**config.mk**
```make
export PLATFORM = asap7
export DESIGN_NAME = math_reduce_pipe
export DESIGN_NICKNAME = d
export VERILOG_FILES = /design/src/rtl/math_reduce_pipe.sv
export SDC_FILE = /design/constraint.sdc
export NUM_CORES = 1
export LEC_CHECK = 0
export ABC_AREA = 1
export BUFFER_PORTS_ARGS = -buffer_cell BUFx2_ASAP7_75t_R
export CAP_MARGIN = 20
export CELL_PAD_IN_SITES_DETAIL_PLACEMENT = 0
export CELL_PAD_IN_SITES_GLOBAL_PLACEMENT = 1
export CORE_AREA = 2 2 25 25.2
export CORNER = TC
export DETAILED_ROUTE_END_ITERATION = 10
export DIE_AREA = 0 0 27 27.2
export PLACE_DENSITY_LB_ADDON = 0.1
export SYNTH_ARGS = -nofsm -noshare
export SYNTH_HDL_FRONTEND = slang
export SYNTH_SLANG_ARGS = --single-unit
```
**constraint.sdc**
```tcl
# times in ps, capacitances in fF
create_clock -name clk_i -period 530 [get_ports clk_i]
set_input_delay 132.5 -clock clk_i [delete_from_list [all_inputs] [get_ports clk_i]]
set_output_delay 132.5 -clock clk_i [all_outputs]
set_load 5 [all_outputs]
```
**src/rtl/math_reduce_pipe.sv**
```systemverilog
// Pipelined I_COUNT-lane reduction (OR/AND/XOR/ADD/UMAX/UMIN/SMAX/SMIN) with the op carried per beat.
// Latency: ceil(LEVELS/PIPE_EVERY) cycles from accept to out_valid_o; the final stage is always registered.
// Backpressure: one global enable (out_ready_i | ~out_valid_o) freezes every stage; in_ready_o equals it.
module math_reduce_pipe #(
  parameter int I_COUNT    = 5,
  parameter int I_WIDTH    = 8,
  parameter int O_WIDTH    = 16,
  parameter int PIPE_EVERY = 1
) (
  input  logic                       clk_i,
  input  logic                       rst_i,
  input  logic [I_COUNT*I_WIDTH-1:0] in_data_i,
  input  logic [2:0]                 in_op_i,
  input  logic                       in_valid_i,
  output logic                       in_ready_o,
  output logic [O_WIDTH-1:0]         out_data_o,
  output logic                       out_ovf_o,
  output logic                       out_valid_o,
  input  logic                       out_ready_i
);

  localparam int LEVELS = (I_COUNT > 1) ? $clog2(I_COUNT) : 1;
  localparam int LEAVES = 1 << LEVELS;
  // Node width is wide enough that the full ADD never wraps inside the tree.
  localparam int W      = I_WIDTH + $clog2(I_COUNT) + 1;
  localparam int XW     = (W > O_WIDTH) ? W : O_WIDTH + 1;
  localparam logic [I_WIDTH-1:0] LANE_MSB = I_WIDTH'(1) << (I_WIDTH - 1);

  // Signed ops carry sign-extended lanes so the wide compare is a true signed compare.
  function automatic logic [W-1:0] f_ext(input logic [2:0] op, input logic [I_WIDTH-1:0] x);
    if (op == 3'd6 || op == 3'd7) return W'($signed(x));
    return W'(x);
  endfunction

  // Identity element used for leaves beyond I_COUNT.
  function automatic logic [W-1:0] f_ident(input logic [2:0] op);
    case (op)
      3'd1, 3'd5: return W'({I_WIDTH{1'b1}});
      3'd6:       return f_ext(op, LANE_MSB);
      3'd7:       return f_ext(op, ~LANE_MSB);
      default:    return '0;
    endcase
  endfunction

  function automatic logic [W-1:0] f_comb(input logic [2:0] op, input logic [W-1:0] a,
                                          input logic [W-1:0] b);
    case (op)
      3'd0:    return a | b;
      3'd1:    return a & b;
      3'd2:    return a ^ b;
      3'd3:    return a + b;
      3'd4:    return (a > b) ? a : b;
      3'd5:    return (a < b) ? a : b;
      3'd6:    return ($signed(a) > $signed(b)) ? a : b;
      default: return ($signed(a) < $signed(b)) ? a : b;
    endcase
  endfunction

  logic               en;
  logic [O_WIDTH-1:0] out_data_d, out_data_q;
  logic               out_ovf_d, out_ovf_q;
  logic               out_valid_d, out_valid_q;
  logic [W-1:0]       root;
  logic [XW-1:0]      sum_x;

  assign en          = out_ready_i | ~out_valid_q;
  assign in_ready_o  = en;
  assign out_data_o  = out_data_q;
  assign out_ovf_o   = out_ovf_q;
  assign out_valid_o = out_valid_q;

  // Level 0 is the padded leaf row; levels 1..LEVELS-1 are tree rows, registered every PIPE_EVERY.
  for (genvar l = 0; l < LEVELS; l++) begin : g_lvl
    localparam int NODES = LEAVES >> l;
    logic [W-1:0] val [NODES];
    logic [2:0]   op;
    logic         vld;

    if (l == 0) begin : g_leaf
      assign op  = in_op_i;
      assign vld = in_valid_i;
      for (genvar k = 0; k < NODES; k++) begin : g_lane
        if (k < I_COUNT) begin : g_real
          assign val[k] = f_ext(in_op_i, in_data_i[k*I_WIDTH +: I_WIDTH]);
        end else begin : g_pad
          assign val[k] = f_ident(in_op_i);
        end
      end
    end else begin : g_node
      logic [W-1:0] val_d [NODES];
      logic [2:0]   op_d;
      logic         vld_d;

      // Pairwise combine of the previous row; the op code rides along unchanged.
      always_comb begin
        op_d  = g_lvl[l-1].op;
        vld_d = g_lvl[l-1].vld;
        for (int i = 0; i < NODES; i++) begin
          val_d[i] = f_comb(g_lvl[l-1].op, g_lvl[l-1].val[2*i], g_lvl[l-1].val[2*i+1]);
        end
      end

      if ((l % PIPE_EVERY) == 0) begin : g_reg
        logic [W-1:0] val_q [NODES];
        logic [2:0]   op_q;
        logic         vld_q;

        // Stage register: only the valid bit is reset, data just follows the enable.
        always_ff @(posedge clk_i) begin
          if (rst_i)   vld_q <= 1'b0;
          else if (en) vld_q <= vld_d;
          if (en) begin
            val_q <= val_d;
            op_q  <= op_d;
          end
        end
        assign val = val_q;
        assign op  = op_q;
        assign vld = vld_q;
      end else begin : g_wire
        assign val = val_d;
        assign op  = op_d;
        assign vld = vld_d;
      end
    end
  end

  // Root combine plus result formatting (extension, ADD truncation and overflow).
  always_comb begin
    root        = f_comb(g_lvl[LEVELS-1].op, g_lvl[LEVELS-1].val[0], g_lvl[LEVELS-1].val[1]);
    sum_x       = XW'(root);
    out_data_d  = O_WIDTH'(root[I_WIDTH-1:0]);
    out_ovf_d   = 1'b0;
    out_valid_d = g_lvl[LEVELS-1].vld;
    case (g_lvl[LEVELS-1].op)
      3'd3: begin
        out_data_d = sum_x[O_WIDTH-1:0];
        out_ovf_d  = |sum_x[XW-1:O_WIDTH];
      end
      3'd6, 3'd7: out_data_d = O_WIDTH'($signed(root[I_WIDTH-1:0]));
      default: ;
    endcase
  end

  // Output stage: fully reset so out_data_o is defined, held while downstream stalls.
  always_ff @(posedge clk_i) begin
    if (rst_i) begin
      out_valid_q <= 1'b0;
      out_data_q  <= '0;
      out_ovf_q   <= 1'b0;
    end else if (en) begin
      out_valid_q <= out_valid_d;
      out_data_q  <= out_data_d;
      out_ovf_q   <= out_ovf_d;
    end
  end

endmodule

```
==> metrics, run 1 <==
most frequent CP cell NAND2x1; CTS tree done; CTS Hold Bufs 0; Die W 27 microns; GRT M4 Usage 1.07%; Cell Rows 85; Worst-path clk slew 19 ps; start of the worst register-to-register path g_lvl[1].g_node.g_reg.val_q[14]$_DFFE_PP_; type of the worst setup path register to register; critical-path cell list INVx2 -> NAND2x1 -> NAND2x1 -> AND2x2 -> AO21x1 -> NAND2x1 -> NAND2x2 -> NOR2x1 -> NOR2x1 -> NAND2x1 -> AOI21x1 -> NOR3x1 -> AOI21x1; drc violations 0; Leak 135 nW; H-Tree Depth 3; delay-heaviest family, CP simple AND/OR/NAND/NOR gates; worst slew pin tran 155 ps; PwrDens 6760 nW/um^2; Max Transition Viols Final 0; vias per cell 7.18; total power 1.12 mW; crit start category register; first-pass GRT wire length 6670 microns; DR WL/cell 2.63 microns; Congestion Overflow GR 0; core area 525 sq um; DR pass1 iterations 4; gr busiest metal M3; Worst EP arrival 516 ps; share of flip-flops with an asynchronous set or reset 0%; Synth Warn # 1; Peak VDD IR 2.19 mV; Top FF cell, synth DFFHQNx1; final worst path period need 470 ps; Mapped Area 156 sq um; synthesis-to-layout area growth 6.12%; setup violators final 0; clock tree buffer depth 2; fin crit share 88.6%; Hold EP out_data_o[8]$_SDFFE_PP0P_; critical path fanouts, max 15; Num CTS Buffers 9; Util after Layout 31.5%; IO Pins 66; post-cts sizing count 0; largest net degree at the start of global routing 82; R2R Path End g_lvl[2].g_node.g_reg.val_q[4]$_DFFE_PP_; fmax 2.13 GHz; Synth Net Count 1553; clk root buf BUFx8; register area 22.7 sq um; reg-to-reg setup timing slack 60 ps; dpl hpwl 3710 microns; Yosys reg bits 78; synth cell count leaders 203 x INVx1, 196 x NAND2x1, 148 x NOR2x1; Yosys cell types 40; Seq/Total Area, Yosys 14.6%; M2 Use GR 15.9%; ranking of synthesized cells by area DFFHQNx1 15%, NAND2x1 11%, AOI21x1 9.0%; NumNets Final 1585; status finished, final reports clean; fillcell total 2722; HP Class register to register; largest area contributor in the netlist DFFHQNx1; number of global-route vias before repair 11200; most common cell in the netlist INVx1; final wirelength 4470 microns; vias 12200; hold_sp out_data_o[8]$_SDFFE_PP0P_; Starting Density 29.7%; DR iter-0 viols 215; FF-to-FF path depth 13; DRT antenna net count 0; unrepaired setup endpoints after global routing no; Die Ht 27.2 microns; port buffer count 64; slew margin rel. 51.5%; Sink Count 78; layout cell share with drive strength beyond 1 23.8%; GRT Total Usage 7.35%; Synth top area share 14.6%; Inserted Diodes 0; DIE AREA 734 sq um; worst clock skew 4.11 ps; Clk Latency, worst-skew pair 60 ps; Hold Fails Final Rpt 0; hold depth 2; GRT M3 Usage 16.6%; Mapped Cells 1490; Critical path buffers and inverters 1; Avg Cell Area, Syn 0.105 sq um; Crit-path slowest cell DFFHQNx1; Worst EP required 577 ps; multi-input logic area 118 sq um; Crit path largest cell delay 67 ps; setup tns final 0 ps; Critical Path Sink Type register; routability cong. 0.559; maxcap violations 0; # Post-CTS Setup Buffers 0
## layout make-up
cell class,instances,area share [%]
Sequential cell,78,13.7
Inverter,211,5.66
Clock inverter,5,0.440
Timing Repair Buffer,93,4.42
Multi-Input combinational cell,1128,71.3
Tap cell,170,2.99
Tie cell,1,0.0264
Clock buffer,11,1.48
## flip-flops by register name, indices dropped and copies added, names as in the netlist
register                  flops
g_lvl.g_node.g_reg.vld_q      2
out_valid_o                   1
g_lvl.g_node.g_reg.val_q     56
g_lvl.g_node.g_reg.op_q       6
out_data_o                   13
## report_power, final
part / internal (mW) / total, mW / switching, mW
logic: 0.256 / 0.657 / 0.401
clock network: 0.101 / 0.183 / 0.0817
registers: 0.224 / 0.281 / 0.0565
## per-stage QoR
stage / instance area [sq um] / cells / hold WS [ps] / worst slack (ps)
2_1_floorplan: 156 / 1490 / 62.8 / 84.2
3_3_place_gp: 163 / 1681 / 65.7 / 37.4
3_5_place_dp: 163 / 1681 / 66.2 / 34.1
4_1_cts: 166 / 1697 / 66.6 / 61.0
5_1_grt: 166 / 1697 / 68.1 / 35.4
6_report: 166 / 1697 / 66.1 / 60.5
## placed cells by master (no fill, tap or decap), types with 10 or more instances in the layout
master and instances:
INVx1 202, NAND2x1 196, NOR2x1 148, AO21x1 129
AOI21x1 120, OAI21x1 90, AND2x2 84, DFFHQNx1 78
BUFx2 64, OA21x2 62, AND3x1 58, OR3x1 36
XOR2x2 30, BUFx3 27, OA211x2 19, XNOR2x2 16
AOI22x1 16, FAx1 16, NAND3x1 13, NAND2x2 10
## worst reg2reg max path: cells and delay by family, from the launching register on
family	cells	stage delay, ps
AO/OA/AOI/OAI	3	63
buffers and inverters	1	32
flip-flops	1	67
AND/OR/NAND/NOR	9	295
## metal layers
layer / routed length, microns / part of all wire, %
M6: 0 / 0
M7: 0 / 0
M2: 1830 / 41
M4: 173 / 3.9
M5: 83 / 1.9
M3: 2380 / 53
## how the worst max path moves through the flow
stage / startpoint / endpoint / slack (ps) / cells past startpoint
after global routing: g_lvl[1].g_node.g_reg.val_q[14]$_DFFE_PP_ / g_lvl[2].g_node.g_reg.val_q[4]$_DFFE_PP_ / 35 / 13
final: g_lvl[1].g_node.g_reg.val_q[14]$_DFFE_PP_ / g_lvl[2].g_node.g_reg.val_q[4]$_DFFE_PP_ / 60 / 13
after global placement: in_data_i[16] / g_lvl[1].g_node.g_reg.val_q[28]$_DFFE_PP_ / 37 / 15
after detailed placement: in_data_i[16] / g_lvl[1].g_node.g_reg.val_q[31]$_DFFE_PP_ / 34 / 14
after CTS: g_lvl[1].g_node.g_reg.val_q[14]$_DFFE_PP_ / g_lvl[2].g_node.g_reg.val_q[4]$_DFFE_PP_ / 61 / 13
after floorplan: in_data_i[30] / g_lvl[1].g_node.g_reg.val_q[26]$_DFFE_PP_ / 84 / 12
## cells by family after synthesis
group | synth area share, %
adders and majority gates | 2.68
AOI/OAI and AO/OA | 33.0
other | 0.0280
xor gates and xnor gates | 5.17
DFF | 14.6
buffers and inverters | 9.77
and+or+nand+nor | 34.8
No activity file was read; power rests on OpenSTA's default activity.
==> run 2, diff against run 1 <==
CORE_AREA = 1 1 24 24.2   (was 2 2 25 25.2)
DIE_AREA = 0 0 25 25.2   (was 0 0 27 27.2)
==> metrics, run 2 (same netlist as run 1, synthesis figures left out) <==
status finished, final reports clean; Final Cell Area 166 sq um; dpl hpwl 3650 microns; Max Transition Viols Final 0; unrepaired setup endpoints after global routing no; H-Tree Depth 3; routability cong. 0.564; Sink Count 78; total power 1.12 mW; maxcap violations 0; Crit-path slowest cell DFFHQNx1; vias per cell 7.21; Clk Latency, worst-skew pair 58 ps; Die W 25 microns; setup tns final 0 ps; most common cell after layout, fill and taps aside INVx1; synthesis-to-layout area growth 6.07%; CTS Hold Bufs 0; IO Pins 66; Worst EP required 574 ps; GRT M4 Usage 1.15%; DIE AREA 630 sq um; GRT M3 Usage 19.2%; WHS 65.3 ps; Critical Path Sink Type register; port buffer count 64; core area 527 sq um; Cell Rows 85; Die Ht 25.2 microns; worst clock skew 3.53 ps; crit start category register; most frequent CP cell NAND2x1; final worst path period need 471 ps; largest net degree at the start of global routing 92; Num CTS Buffers 9; Worst-path clk slew 18 ps; number of global-route vias before repair 11400; Leak 135 nW; gr busiest metal M3; vias 12200; Congestion Overflow GR 0; Inserted Diodes 0; setup violators final 0; critical path fanouts, max 15; type of the worst setup path register to register; DR WL/cell 2.60 microns; DR pass1 iterations 3; clk root buf BUFx8; post-cts sizing count 0; Crit path largest cell delay 61 ps; Largest register FFs 56; Starting Density 29.7%; GRT Total Usage 8.60%; DRT antenna net count 0; Most flops, register g_lvl.g_node.g_reg.val_q; first-pass GRT wire length 6650 microns; drc violations 0; Hold Fails Final Rpt 0; clock tree buffer depth 2; # Post-CTS Setup Buffers 0; layout cell share with drive strength beyond 1 23.8%; final wirelength 4420 microns; PwrDens 6760 nW/um^2; HP Class register to register; NumNets Final 1587; M2 Use GR 19.2%; Peak VDD IR 1.52 mV; fmax 2.12 GHz; CTS tree done; Worst EP arrival 515 ps; Placed Area 163 sq um; worst slew pin tran 283 ps; most frequent cells in the layout 202 x INVx1, 196 x NAND2x1, 148 x NOR2x1, 129 x AO21x1, 120 x AOI21x1; critical-path cell list INVx1 -> NAND2x1 -> NAND2x1 -> AND2x2 -> AND3x1 -> NAND2x1 -> NAND2x2 -> NOR2x1 -> NOR2x1 -> NAND2x1 -> AOI21x1 -> NOR3x1 -> AOI21x1; DR iter-0 viols 134; fin crit share 88.9%; slew margin rel. 11.7%
## run 2: cell types whose count changed in the layout (fill, tap and decap cells not counted), moves of 2 or more
cell | previous run | this run
BUFx3 | 27 | 29
INVx6 | 2 | 0
BUFx10 | 0 | 4
BUFx4f | 0 | 2
## run 2: final cells by class
cell class / count / area (sq um)
clock buffers: 15 / 2.86
fillers: 2634 / 361
inverters: 211 / 9.37
multi-input cells: 1128 / 118
flip-flops and latches: 78 / 22.7
well taps: 170 / 4.96
tie cells: 1 / 0.0437
repair buffers: 95 / 7.55
## run 2: worst paths after layout
path | cells past startpoint | slack (ps) | to | start
worst min register to register | 1 | 65 | g_lvl[2].g_node.g_reg.val_q[23]$_DFFE_PP_ | g_lvl[2].g_node.g_reg.val_q[23]$_DFFE_PP_
worst max-delay path | 13 | 59 | g_lvl[2].g_node.g_reg.val_q[4]$_DFFE_PP_ | g_lvl[1].g_node.g_reg.val_q[17]$_DFFE_PP_
worst min-delay path | 1 | 65 | g_lvl[2].g_node.g_reg.val_q[23]$_DFFE_PP_ | g_lvl[2].g_node.g_reg.val_q[23]$_DFFE_PP_
worst max register to register | 13 | 59 | g_lvl[2].g_node.g_reg.val_q[4]$_DFFE_PP_ | g_lvl[1].g_node.g_reg.val_q[17]$_DFFE_PP_
## run 2: report_power, final
group | total (mW) | internal [mW] | switching (mW)
Clock | 0.177 | 0.107 | 0.0700
Combinational | 0.665 | 0.259 | 0.406
Sequential | 0.278 | 0.225 | 0.0531
## run 2: through the flow
step	util (%)	instances	setup WS, ps
finish	31.5	1698	58.8
detailed placement	30.9	1683	40.0
global placement	30.9	1683	38.8
global route	31.5	1698	32.9
CTS	31.5	1698	58.0
floorplan	-	1490	84.2
## run 2: layer usage
layer	wire length, microns	up-vias	share of wire, %
M2	1790	6888	41
M6	0	0	0
M3	2380	386	54
M4	186	38	4.2
M1	-	4932	-
M7	0	-	0
M5	63	0	1.4
## run 2: worst max-delay path: cells and delay by family (launching register included)
family / cells / cell delay [ps]
AOI/OAI and AO/OA: 2 / 41
buffers and inverters: 1 / 42
DFF: 1 / 61
and+or+nand+nor: 10 / 309
